`config.mk`:
```
export PLATFORM = asap7
export DESIGN_NAME = patch_sweep_ctrl
export DESIGN_NICKNAME = d
export VERILOG_FILES = /design/src/rtl/patch_sweep_ctrl.sv
export SDC_FILE = /design/constraint.sdc
export NUM_CORES = 1
export LEC_CHECK = 0
export BUFFER_PORTS_ARGS = -buffer_cell BUFx2_ASAP7_75t_R
export CAP_MARGIN = 30
export CORE_ASPECT_RATIO = 0.8
export CORE_MARGIN = 2.5
export CORE_UTILIZATION = 55
export CORNER = WC
export DETAILED_ROUTE_END_ITERATION = 7
export PLACE_DENSITY = 0.88
export SYNTH_ARGS = -nofsm -noshare
export SYNTH_HDL_FRONTEND = slang
export SYNTH_SLANG_ARGS = --single-unit
```
`constraint.sdc`:
```
# times in ps, capacitances in fF
create_clock -name clk -period 510 [get_ports clk]
set_input_delay 0 -clock clk [delete_from_list [all_inputs] [get_ports clk]]
set_output_delay 0 -clock clk [all_outputs]
set_load 5 [all_outputs]
```
`src/rtl/patch_sweep_ctrl.sv`:
```
// patch_sweep_ctrl
//
// Exhaustive sweep controller for checking a patch netlist against a reference
// function. After an accepted start it walks vec through 0 .. 2^NUM_IN-1, holds
// each vector for SETTLE cycles (WAIT), then compares patch_out against
// golden_out for one cycle (CMP). Mismatches are counted and the lowest failing
// vector is captured. A one-cycle done pulse ends the sweep, with pass valid
// alongside it; results then hold until the next accepted start.
//
// Parameters
//   NUM_IN : number of patch inputs swept (1..8)
//   SETTLE : cycles a vector is held before its compare (1..15)
//
// Ports
//   clk          : clock, rising edge
//   rst_n        : asynchronous active-low reset
//   start        : one-cycle sweep request, honoured only in IDLE
//   abort        : cancels a running sweep (WAIT/CMP only)
//   patch_out    : response of the patch netlist
//   golden_out   : response of the reference function for the same vector
//   vec          : stimulus vector
//   busy         : sweep in progress
//   done         : one-cycle completion pulse
//   pass         : last completed sweep had no mismatches
//   mismatch_cnt : mismatching vectors in current/last sweep
//   first_fail   : lowest mismatching vector (valid when fail_valid=1)
//   fail_valid   : at least one mismatch recorded
//
// Build option
//   SWEEP_STOP_ON_FAIL_EN : when defined, the first mismatch ends the sweep
//                           immediately; otherwise every vector is compared.

module patch_sweep_ctrl #(
  parameter int unsigned NUM_IN = 4,
  parameter int unsigned SETTLE = 1
) (
  input  logic              clk,
  input  logic              rst_n,
  input  logic              start,
  input  logic              abort,
  input  logic              patch_out,
  input  logic              golden_out,
  output logic [NUM_IN-1:0] vec,
  output logic              busy,
  output logic              done,
  output logic              pass,
  output logic [NUM_IN:0]   mismatch_cnt,
  output logic [NUM_IN-1:0] first_fail,
  output logic              fail_valid
);

  localparam int unsigned       CntW       = 4;
  localparam logic [CntW-1:0]   SettleInit = CntW'(SETTLE);
  localparam logic [NUM_IN-1:0] VecLast    = '1;
  // 2^NUM_IN: the largest possible count, used as a saturation guard
  localparam logic [NUM_IN:0]   MisMax     = {1'b1, {NUM_IN{1'b0}}};

  typedef enum logic [1:0] {
    StIdle,
    StWait,
    StCmp,
    StDone
  } state_e;

  state_e            r_state,  w_state_nxt;
  logic [NUM_IN-1:0] r_vec,    w_vec_nxt;
  logic [CntW-1:0]   r_cnt,    w_cnt_nxt;
  logic [NUM_IN:0]   r_mis,    w_mis_nxt;
  logic [NUM_IN-1:0] r_ff,     w_ff_nxt;
  logic              r_fv,     w_fv_nxt;
  logic              r_pass,   w_pass_nxt;

  logic w_miscmp;
  logic w_stop;

  assign w_miscmp = patch_out ^ golden_out;

  always_ff @(posedge clk or negedge rst_n) begin
    if (!rst_n) begin
      r_state <= StIdle;
      r_vec   <= '0;
      r_cnt   <= '0;
      r_mis   <= '0;
      r_ff    <= '0;
      r_fv    <= 1'b0;
      r_pass  <= 1'b0;
    end else begin
      r_state <= w_state_nxt;
      r_vec   <= w_vec_nxt;
      r_cnt   <= w_cnt_nxt;
      r_mis   <= w_mis_nxt;
      r_ff    <= w_ff_nxt;
      r_fv    <= w_fv_nxt;
      r_pass  <= w_pass_nxt;
    end
  end

  always_comb begin
    w_state_nxt = r_state;
    w_vec_nxt   = r_vec;
    w_cnt_nxt   = r_cnt;
    w_mis_nxt   = r_mis;
    w_ff_nxt    = r_ff;
    w_fv_nxt    = r_fv;
    w_pass_nxt  = r_pass;
    w_stop      = 1'b0;

    unique case (r_state)
      StIdle: begin
        // start beats a simultaneous abort simply because abort is not looked at here
        if (start) begin
          w_vec_nxt   = '0;
          w_cnt_nxt   = SettleInit;
          w_mis_nxt   = '0;
          w_ff_nxt    = '0;
          w_fv_nxt    = 1'b0;
          w_pass_nxt  = 1'b0;
          w_state_nxt = StWait;
        end
      end

      StWait: begin
        if (abort) begin
          w_vec_nxt   = '0;
          w_state_nxt = StIdle;
        end else begin
          w_cnt_nxt = r_cnt - 1'b1;
          // counter hits zero on this edge: the vector has settled for SETTLE cycles
          if (r_cnt == CntW'(1)) begin
            w_state_nxt = StCmp;
          end
        end
      end

      StCmp: begin
        if (abort) begin
          // this cycle's compare is dropped; pass stays cleared from start
          w_vec_nxt   = '0;
          w_state_nxt = StIdle;
        end else begin
          if (w_miscmp) begin
            if (r_mis != MisMax) begin
              w_mis_nxt = r_mis + 1'b1;
            end
            if (!r_fv) begin
              w_ff_nxt = r_vec;
              w_fv_nxt = 1'b1;
            end
`ifdef SWEEP_STOP_ON_FAIL_EN
            w_stop = 1'b1;
`else
            w_stop = 1'b0;
`endif
          end

          if ((r_vec == VecLast) || w_stop) begin
            // pass registered on entry to DONE so it is valid alongside done
            w_pass_nxt  = !w_miscmp && (r_mis == '0);
            w_state_nxt = StDone;
          end else begin
            w_vec_nxt   = r_vec + 1'b1;
            w_cnt_nxt   = SettleInit;
            w_state_nxt = StWait;
          end
        end
      end

      StDone: begin
        w_vec_nxt   = '0;
        w_state_nxt = StIdle;
      end

      default: begin
        w_vec_nxt   = '0;
        w_state_nxt = StIdle;
      end
    endcase
  end

  assign vec          = r_vec;
  assign busy         = (r_state == StWait) || (r_state == StCmp);
  assign done         = (r_state == StDone);
  assign pass         = r_pass;
  assign mismatch_cnt = r_mis;
  assign first_fail   = r_ff;
  assign fail_valid   = r_fv;

endmodule

```
=== Yosys cells after proc, flatten, opt, wreduce, memory -nomap -nowiden ===
Index checks and enable logic that the tools add are counted.
W data, S select, Z words.

* Flip-flop bits (word level): 21
* Latch bits: 0
* Bits in writable memories: 0
* ROM bits: 0
* Input port bits: 6
* Output and inout bits: 17
* Word-level logic and storage cells: 77
* Memories kept: 0

* Add/sub/neg operators: 3
* Multiply operators: 0
* Div/mod/pow operators: 0
* Order comparisons: 0
* Equality and inequality tests: 17
* Shifts and indexed selects: 0
* Muxes and demuxes: 34
* Bitwise logic cells: 1
* Reductions and logical operators: 15

{| class="wikitable"
|+ Operators with widths
! operator !! number
|-
| $mux W4 || 11
|-
| $mux W5 || 4
|-
| $ne A2 B2 Y1 const B || 9
|-
| $pmux W4 S4 || 1
|-
| $reduce_and A5 Y1 || 3
|-
| $pmux W4 S3 || 1
|-
| $mux W2 || 5
|-
| $pmux W5 S2 || 1
|-
| $pmux W2 S4 || 1
|-
| $pmux W4 S2 || 1
|-
| $reduce_and A4 Y1 || 2
|-
| $mux W1 || 7
|-
| $ne A3 B3 Y1 const B || 2
|-
| $add A5 B1 Y5 const B || 1
|-
| $logic_not A5 Y1 || 1
|-
| $ne A5 B5 Y1 const B || 1
|-
| $add A4 B1 Y4 const B || 1
|-
| $eq A2 B2 Y1 const B || 2
|-
| $eq A4 B1 Y1 const B || 1
|-
| $eq A4 B4 Y1 const B || 1
|-
| $pmux W1 S2 || 2
|-
| $sub A4 B1 Y4 const B || 1
|-
| $reduce_and A3 Y1 || 1
|-
| $reduce_bool A3 Y1 || 1
|-
| other kinds (8) || 9
|}

=== Depth between registers and ports, before layout ===
Gate-level depths: netlist (run 1).

* Depth in word-level cells: 6
* Mapped depth: 5
* Mapped depth without buffers: 4

=== Worst setup path after synthesis (run 1) ===
Ideal clock, no wire load.

* Kind: reg-to-reg
* From: reg r_state[1]
* To: reg r_mis[2], in the netlist mismatch_cnt[2]
* Library setup time: 33.3 ps
* Arrival: 321.3 ps
* Data required time: 476.7 ps
* Setup slack: 155.4 ps
* Stages on the path, launching flop included: 5
* Path buffers: 0
* Clock period less this slack: 354.6 ps
* Cell sequence: DFFASRHQNx1 -> INVx1 -> AND4x1 -> AND5x1 -> OR2x6

* Longest elaborated chain between the ends: 3
* Elaborated cells on any way between the ends: 9
* Classes of those cells: 5 x eq/ne; 1 x mux; 3 x reduce/logical

{| class="wikitable"
|+ Ends and longest elaborated chain
! what !! line !! RTL
|-
| start: declaration || 65 || <nowiki>state_e r_state, w_state_nxt;</nowiki>
|-
| start signal: assignment || 80 || <nowiki>r_state <= StIdle;</nowiki>
|-
| start signal: assignment || 88 || <nowiki>r_state <= w_state_nxt;</nowiki>
|-
| $eq A2 B2 Y1 / $logic_not A2 Y1 (equally long branches) || 108 || <nowiki>unique case (r_state)</nowiki>
|-
| $ne A2 B2 Y1 (no line) / $reduce_bool A2 Y1 (equally long branches) || - ||
|-
| $reduce_and A5 Y1 (no line) || - ||
|-
| end signal: assignment || 91 || <nowiki>r_mis <= w_mis_nxt;</nowiki>
|-
| end: declaration || 68 || <nowiki>logic [NUM_IN:0] r_mis, w_mis_nxt;</nowiki>
|}

Several ways; a longest one is shown, not always the timed one.
A chain may end at the register's enable or synchronous reset.

=== Final worst setup path (run 1) ===
* From: reg r_state[0]
* To: reg r_ff[2], in the netlist first_fail[2]

* Longest elaborated chain between the ends: 3
* Elaborated cells on any way between the ends: 9
* Classes of those cells: 5 x eq/ne; 1 x mux; 3 x reduce/logical

{| class="wikitable"
|+ Ends and longest elaborated chain
! what !! line !! RTL
|-
| $eq A2 B2 Y1 / $logic_not A2 Y1 (equally long branches) || 108 ||
|-
| $ne A2 B2 Y1 (no line) / $reduce_bool A2 Y1 (equally long branches) || - ||
|-
| $reduce_and A5 Y1 (no line) || - ||
|-
| end signal: assignment || 92 || <nowiki>r_ff <= w_ff_nxt;</nowiki>
|-
| end: declaration || 69 || <nowiki>logic [NUM_IN-1:0] r_ff, w_ff_nxt;</nowiki>
|}

Several ways; a longest one is shown, not always the timed one.

==> results of run 1 <==
-- critical path: cells and delay by family, from the launching register on --
kind,cells,cell delay (ps)
flops,1,160
simple gates,2,164
buf+inv,1,53
compound gates,1,24
-- cell families after synthesis --
group,count (synthesis),share of synthesized area (%)
DFF,21,43.33
xor gates and xnor gates,4,3.571
AOI/OAI and AO/OA,37,23.33
other,1,0.2381
buffers and inverters,28,8.968
and+or+nand+nor,39,20.56
-- through the flow --
step           util [%]  cells  total power, uW  area [um2]  hold WS [ps]
2_1_floorplan         -    150            113.7       19.25        -28.25
3_3_place_gp      68.79    203            120.5       21.30         29.78
3_5_place_dp      68.79    203            122.0       21.30         30.37
4_1_cts           71.56    213            145.8       22.16         2.414
5_1_grt           71.56    213            151.6       22.16        0.3588
6_report          71.56    213            145.1       22.16         4.715
-- state kept, by name, indices dropped and copies added (netlist names) --
register,cells
pass,1
mismatch_cnt,5
vec,4
fail_valid,1
r_state,2
r_cnt,4
first_fail,4
-- power groups by stage --
stage	Clock, uW	Sequential (uW)	Combinational [uW]
2_1_floorplan	0	46.3	67.5
3_3_place_gp	0	49.2	71.3
3_5_place_dp	0	49.5	72.5
4_1_cts	23.3	48.8	73.7
5_1_grt	24.6	49.6	77.4
6_report	22.8	48.8	73.5
-- area by class of cell --
class                   instances  area [um2]
clock buffers                   4      0.4228
tie cells                      21      0.9185
repair buffers                 29       2.114
fillers                       173       8.806
inverters                      22      0.9769
flip-flops and latches         21       7.961
multi-input cells              80       8.719
well taps                      36       1.050
-- what timing repair did --
item | in CTS | in global routing
hold buffers | 6 | 0
hold endpoints to repair | 23 | 0
endpoints found under the setup margin | 0 | 0
-- placed cells by master, fill, tap and decap left out, types with 2 or more instances in the layout --
cell type	instances
TIEHIx1	21
AND2x2	3
OAI21x1	4
OR3x1	4
BUFx2	32
AO22x2	2
OA21x2	7
AO21x1	8
NOR2x1	5
AOI21x1	4
AO32x1	3
AND3x1	4
XOR2x2	2
DFFASRHQNx1	21
OR4x1	3
OAI22x1	4
OR2x2	4
NAND2x1	6
AND4x1	3
INVx1	21
-- routing by layer --
layer | track usage [%] | part of all wire [%] | up-vias
M7 | 0 | 0 | -
M6 | 0 | 0 | 0
M5 | 0.8683 | 3.4 | 0
M4 | 2.456 | 14 | 10
M3 | 6.122 | 42 | 92
M2 | 8.632 | 41 | 738
M1 | - | - | 518
-- worst paths after layout --
check / startpoint / to / slack, ps
max in group asynchronous: rst_n / r_state[1] / 462
worst max register to register: r_state[0] / first_fail[2] / 104
worst max-delay path: r_state[0] / first_fail[2] / 104
worst min register to register: first_fail[3] / first_fail[3] / 83
worst min-delay path: patch_out / pass / 5
min in group asynchronous: rst_n / pass / 5
==> reports/results.tsv, run 1 <==
stage	metric	value	unit
worst_setup_path	crit path DAT	473	ps
global_route	largest net degree at the start of global routing	22	
power_and_ir_drop	Power Dens Cells	6550	nW/um2
floorplanning	I/O Pins	23	
drt	Iteration-0 DRC Markers	15	
floorplanning	core area	30.97	um2
clock_network	post-CTS setup buffers	0	
drt	M3 wire length	147	um
clock_network	H-tree depth	1	
power_and_ir_drop	Pint	81.33	uW
sta	RSZ-0062 raised after global routing	false	
global_route	first-pass GRT wire length	566	um
power_and_ir_drop	leakage power	0.2340	uW
sta	Worst Clk Skew	7.845	ps
synthesis	Post-synth top cells	DFFASRHQNx1 (21), INVx1 (21), AO21x1 (8)	
floorplanning	placement row count	18	
power_and_ir_drop	Sw Pwr	63.58	uW
final_layout	Area Overhead vs Synth	20.63	%
floorplanning	Die X	11.46	um
final_layout	Diodes inserted	0	
drt	Antenna Nets Post-Route	0	
drt	DR vias	1358	
clock_network	CTS Root Cell	BUFx2	
power_and_ir_drop	Combinational Power Share	50.7	%
sta	worst-margin pin slew	156.7	ps
sta	Max Clk Rate	2464	MHz
power_and_ir_drop	register share of total power	33.6	%
clock_network	cts repair resizes	0	
floorplanning	Initial Util	59.32	%
run_status	status	finished clean	
synthesis	Post-synth ARST share	100.0	%
global_route	vias in the first global route	1164	
power_and_ir_drop	clock network fraction of design power	15.7	%
worst_setup_path	CP Launch Type	flip-flop	
drt	Routed M4 length	49	um
worst_setup_path	Worst Setup End Kind	flip-flop	
sta	Slew headroom	51.02	%
drt	TritonRoute pass-1 iters	3	
worst_setup_path	CP Cell Sequence	INVx2, OR5x1, NAND2x2, OAI22x1	
worst_setup_path	CP max-delay cell	DFFASRHQNx1	
final_layout	nets	184	
placed_design	number of port buffers	22	
drt	Vias/cell	6.376	
synthesis	synth warn	1	
global_route	grt total ovfl	0	
worst_setup_path	largest stage delay on the critical path	160	ps
synthesis	top cells by area, synth	DFFASRHQNx1 (43%), INVx1 (5.0%), OA21x2 (3.9%)	
worst_setup_path	FF-to-FF path depth	4	
clock_network	TritonCTS buffer count	3	
sta	Final Critical Period	405.9	ps
drt	DR DRC count	0	
placed_design	global placement routability congestion	0.4966	
synthesis	Post-Syn Area per Cell	0.1413	um2
job	max_cap viols	0	
drt	Final Routed Wirelength	354	um
clock_network	CTS tree	built	
floorplanning	Die H	10.17	um
synthesis	Top FF cell, synth	DFFASRHQNx1	
synthesis	Synth cell types	37	
drt	DR WL/cell	1.662	um
placed_design	worst slack at placement	110.2	ps
power_and_ir_drop	Net Sw Frac	43.81	%
synthesis	Yosys reg bits	21	
clock_network	CTS clk-pin slew, worst paths	57	ps
sta	max-slew violations	0	
floorplanning	die area	116.5	um2
synthesis	Yosys top cell by area	DFFASRHQNx1	
placed_design	detailed placer's ending HPWL	277.6	um
synthesis	Post-Syn Instances	130	
sta	fin worst setup slack	104.1	ps
global_route	GRT Util Overall	3.685	%
worst_setup_path	critical setup path kind	reg2reg	
synthesis	top cell type's share of synthesized area	43.33	%
worst_setup_path	CP Max Fanout	13	
sta	final period utilization	79.58	%
sta	final hold violation count	0	
sta	setup violators final	0	
clock_network	Clk Latency, worst-skew pair	71	ps
sta	Setup TNS	0	ps
clock_network	CTS Sinks	21	
drt	WL M2	144	um
worst_setup_path	Req. time, crit path	577	ps
synthesis	sequential share of the synthesized area	43.33	%
power_and_ir_drop	Peak VDD IR	1562	uV
worst_hold_path	hold path depth	4	
synthesis	mapped cell area	18.37	um2
final_layout	share of cells above drive strength 1	33.33	%
clock_network	clk buf depth	2	
worst_hold_path	class of the tightest hold or removal check	in2reg	
Note: power is estimated with default switching activity, not from simulation.
==> run 2: changes to the inputs <==
- clock period: 510 -> 385 ps (I/O delays scaled with it)
==> run 2 against run 1 <==
Against the previous run: worst setup slack worse by 93 ps; critical endpoint is now mismatch_cnt[2]; sequential power up 25%; sequential cell count is the same; wire length grew 8.5%; clock skew is 0.26 ps higher; combinational power rose by 48%; maximum frequency rose by 8.7%; non-clock buffer count up 9; largest power group unchanged; clock power is 32% higher; worst hold slack lost 1.4 ps.
==> reports/results.tsv, run 2 (synthesis results as in run 1) <==
stage	metric	value	unit	change
worst_setup_path	CP max-delay cell	DFFASRHQNx1		unchanged
floorplanning	core area	30.97	um2	unchanged
drt	Routed M4 length	50	um	was 49 um
clock_network	clk buf depth	2		unchanged
sta	Max Clk Rate	2678	MHz	was 2464 MHz
drt	WL M2	146	um	was 144 um
drt	Iteration-0 DRC Markers	28		was 15
worst_setup_path	CP Cell Sequence	BUFx2, NAND2x1, OR2x2, AND5x1, OR2x6		was INVx2, OR5x1, NAND2x2, OAI22x1
sta	Final Critical Period	373.5	ps	was 405.9 ps
drt	DR WL/cell	1.730	um	was 1.662 um
worst_setup_path	critical setup path kind	reg2reg		unchanged
drt	DR vias	1417		was 1358
worst_hold_path	hold path depth	4		unchanged
placed_design	detailed placer's ending HPWL	315.3	um	was 277.6 um
global_route	largest net degree at the start of global routing	22		unchanged
drt	Vias/cell	6.383		was 6.376
final_layout	share of cells above drive strength 1	36.56	%	was 33.33%
sta	worst-margin pin slew	138.3	ps	was 156.7 ps
drt	M3 wire length	179	um	was 147 um
worst_setup_path	R2R Setup Slk	12	ps	was 104 ps
final_layout	commonest cells after routing, fill and taps aside	BUFx2 (41), INVx1 (21), DFFASRHQNx1 (21), TIEHIx1 (21), AO21x1 (8)		was BUFx2 (32), INVx1 (21), DFFASRHQNx1 (21), TIEHIx1 (21), AO21x1 (8)
worst_hold_path	hold_sp	patch_out		unchanged
worst_hold_path	class of the tightest hold or removal check	in2reg		unchanged
clock_network	TritonCTS buffer count	3		unchanged
clock_network	CTS Root Cell	BUFx2		unchanged
power_and_ir_drop	total chip power	200.1	uW	was 145.1 uW
power_and_ir_drop	Peak VDD IR	2456	uV	was 1562 uV
job	max_cap viols	0		unchanged
sta	final period utilization	97.00	%	was 79.58%
worst_hold_path	Hold Path End	pass		unchanged
drt	DR DRC count	0		unchanged
worst_setup_path	Worst Setup End Kind	flip-flop		unchanged
clock_network	H-tree depth	1		unchanged
worst_setup_path	crit path DAT	419	ps	was 473 ps
drt	TritonRoute pass-1 iters	2		was 3
worst_setup_path	FF-to-FF path depth	5		was 4
final_layout	Area Overhead vs Synth	24.20	%	was 20.63%
floorplanning	die area	116.5	um2	unchanged
sta	RSZ-0062 raised after global routing	false		unchanged
sta	final hold violation count	0		unchanged
global_route	vias in the first global route	1305		was 1164
worst_setup_path	CP Launch Type	flip-flop		unchanged
final_layout	Diodes inserted	0		unchanged
placed_design	global placement routability congestion	0.4904		was 0.4966
final_layout	most common cell after layout, fill and taps aside	BUFx2		unchanged
floorplanning	Die H	10.17	um	unchanged
drt	Final Routed Wirelength	384	um	was 354 um
clock_network	CTS tree	built		unchanged
placed_design	number of port buffers	22		unchanged
sta	Worst Clk Skew	8.109	ps	was 7.845 ps
sta	Setup TNS	0	ps	unchanged
final_layout	nets	193		was 184
clock_network	Clk Latency, worst-skew pair	71	ps	about the same
sta	setup violators final	0		unchanged
global_route	first-pass GRT wire length	626	um	was 566 um
worst_setup_path	CP bufs+invs	1		unchanged
floorplanning	I/O Pins	23		unchanged
worst_setup_path	CP Max Fanout	9		was 13
clock_network	CTS Sinks	21		unchanged
floorplanning	placement row count	18		unchanged
worst_setup_path	launching point of the worst reg2reg path	r_state[1]		was r_state[0]
floorplanning	Die X	11.46	um	unchanged
clock_network	post-CTS setup buffers	0		unchanged
worst_setup_path	Req. time, crit path	431	ps	was 577 ps
power_and_ir_drop	leakage power	0.2461	uW	was 0.2340 uW
floorplanning	Initial Util	59.32	%	unchanged
worst_setup_path	r2r endpoint	mismatch_cnt[2]		was first_fail[2]
global_route	GRT Util Overall	4.090	%	was 3.685%
placed_design	placed inst area	21.96	um2	was 21.30 um2
worst_setup_path	largest stage delay on the critical path	110	ps	was 160 ps
clock_network	CTS clk-pin slew, worst paths	57	ps	about the same
sta	max-slew violations	0		unchanged
final_layout	final instance area	22.82	um2	was 22.16 um2
power_and_ir_drop	Power Dens Cells	8768	nW/um2	was 6550 nW/um2
worst_setup_path	Worst path top cell family by delay	simple AND/OR/NAND/NOR gates		unchanged
sta	Slew headroom	56.79	%	was 51.02%
run_status	status	finished clean		unchanged
final_layout	max reg flops	5		unchanged
global_route	grt total ovfl	0		unchanged
drt	Antenna Nets Post-Route	0		unchanged
run 2: changes by cell type in the layout (fill, tap and decap cells not counted):
cell	before	now
BUFx2	32	41
run 2: stage by stage:
stage / util [%] / hold slack, ps / instances / setup WS, ps
after CTS: 73.68 / 2.106 / 222 / 10.80
after global routing: 73.68 / 2.087 / 222 / 0.2657
after floorplan: - / -28.25 / 150 / 30.43
after global placement: 70.90 / 29.37 / 212 / 28.11
after detailed placement: 70.90 / 30.23 / 212 / 19.21
final: 73.68 / 3.282 / 222 / 11.54
run 2: layout make-up:
class                   count  area, um2
tie cells                  21     0.9185
clock buffers               4     0.4228
flip-flops and latches     21      7.961
multi-input cells          80      8.719
repair buffers             38      2.770
fillers                   167      8.150
inverters                  22     0.9769
well taps                  36      1.050
run 2: report_power, final:
part | total [uW] | internal (uW) | switching (uW)
sequential | 61.2 | 49.8 | 11.4
clock | 30.1 | 14.8 | 15.3
combinational | 109 | 48.0 | 60.6
total | 200 | 113 | 87.3
run 2: worst register-to-register path: cells and delay by family, from the launching register on:
kind	cells	stage delay, ps
buffers and inverters	1	56
flip-flops	1	110
AND/OR/NAND/NOR	4	184
run 2: repair_timing:
item	4_1_cts	5_1_grt
hold buffers	6	0
gates resized for setup	0	0
endpoints found under the hold margin	23	0
run 2: how the worst max path moves through the flow:
stage	from	to	cells past startpoint
4_1_cts	r_state[1]	mismatch_cnt[2]	5
5_1_grt	r_state[1]	mismatch_cnt[2]	5
6_report	r_state[1]	mismatch_cnt[2]	5
3_5_place_dp	r_state[1]	mismatch_cnt[2]	5
2_1_floorplan	r_state[1]	mismatch_cnt[2]	4
3_3_place_gp	r_state[1]	mismatch_cnt[2]	5
run 2: layer usage:
layer,global-route usage (%),up-vias,part of all wire [%]
M5,0.7236,0,2.1
M2,8.571,779,38
M1,-,536,-
M3,8.010,94,47
M4,2.591,8,13
M7,0,-,0
M6,0,0,0
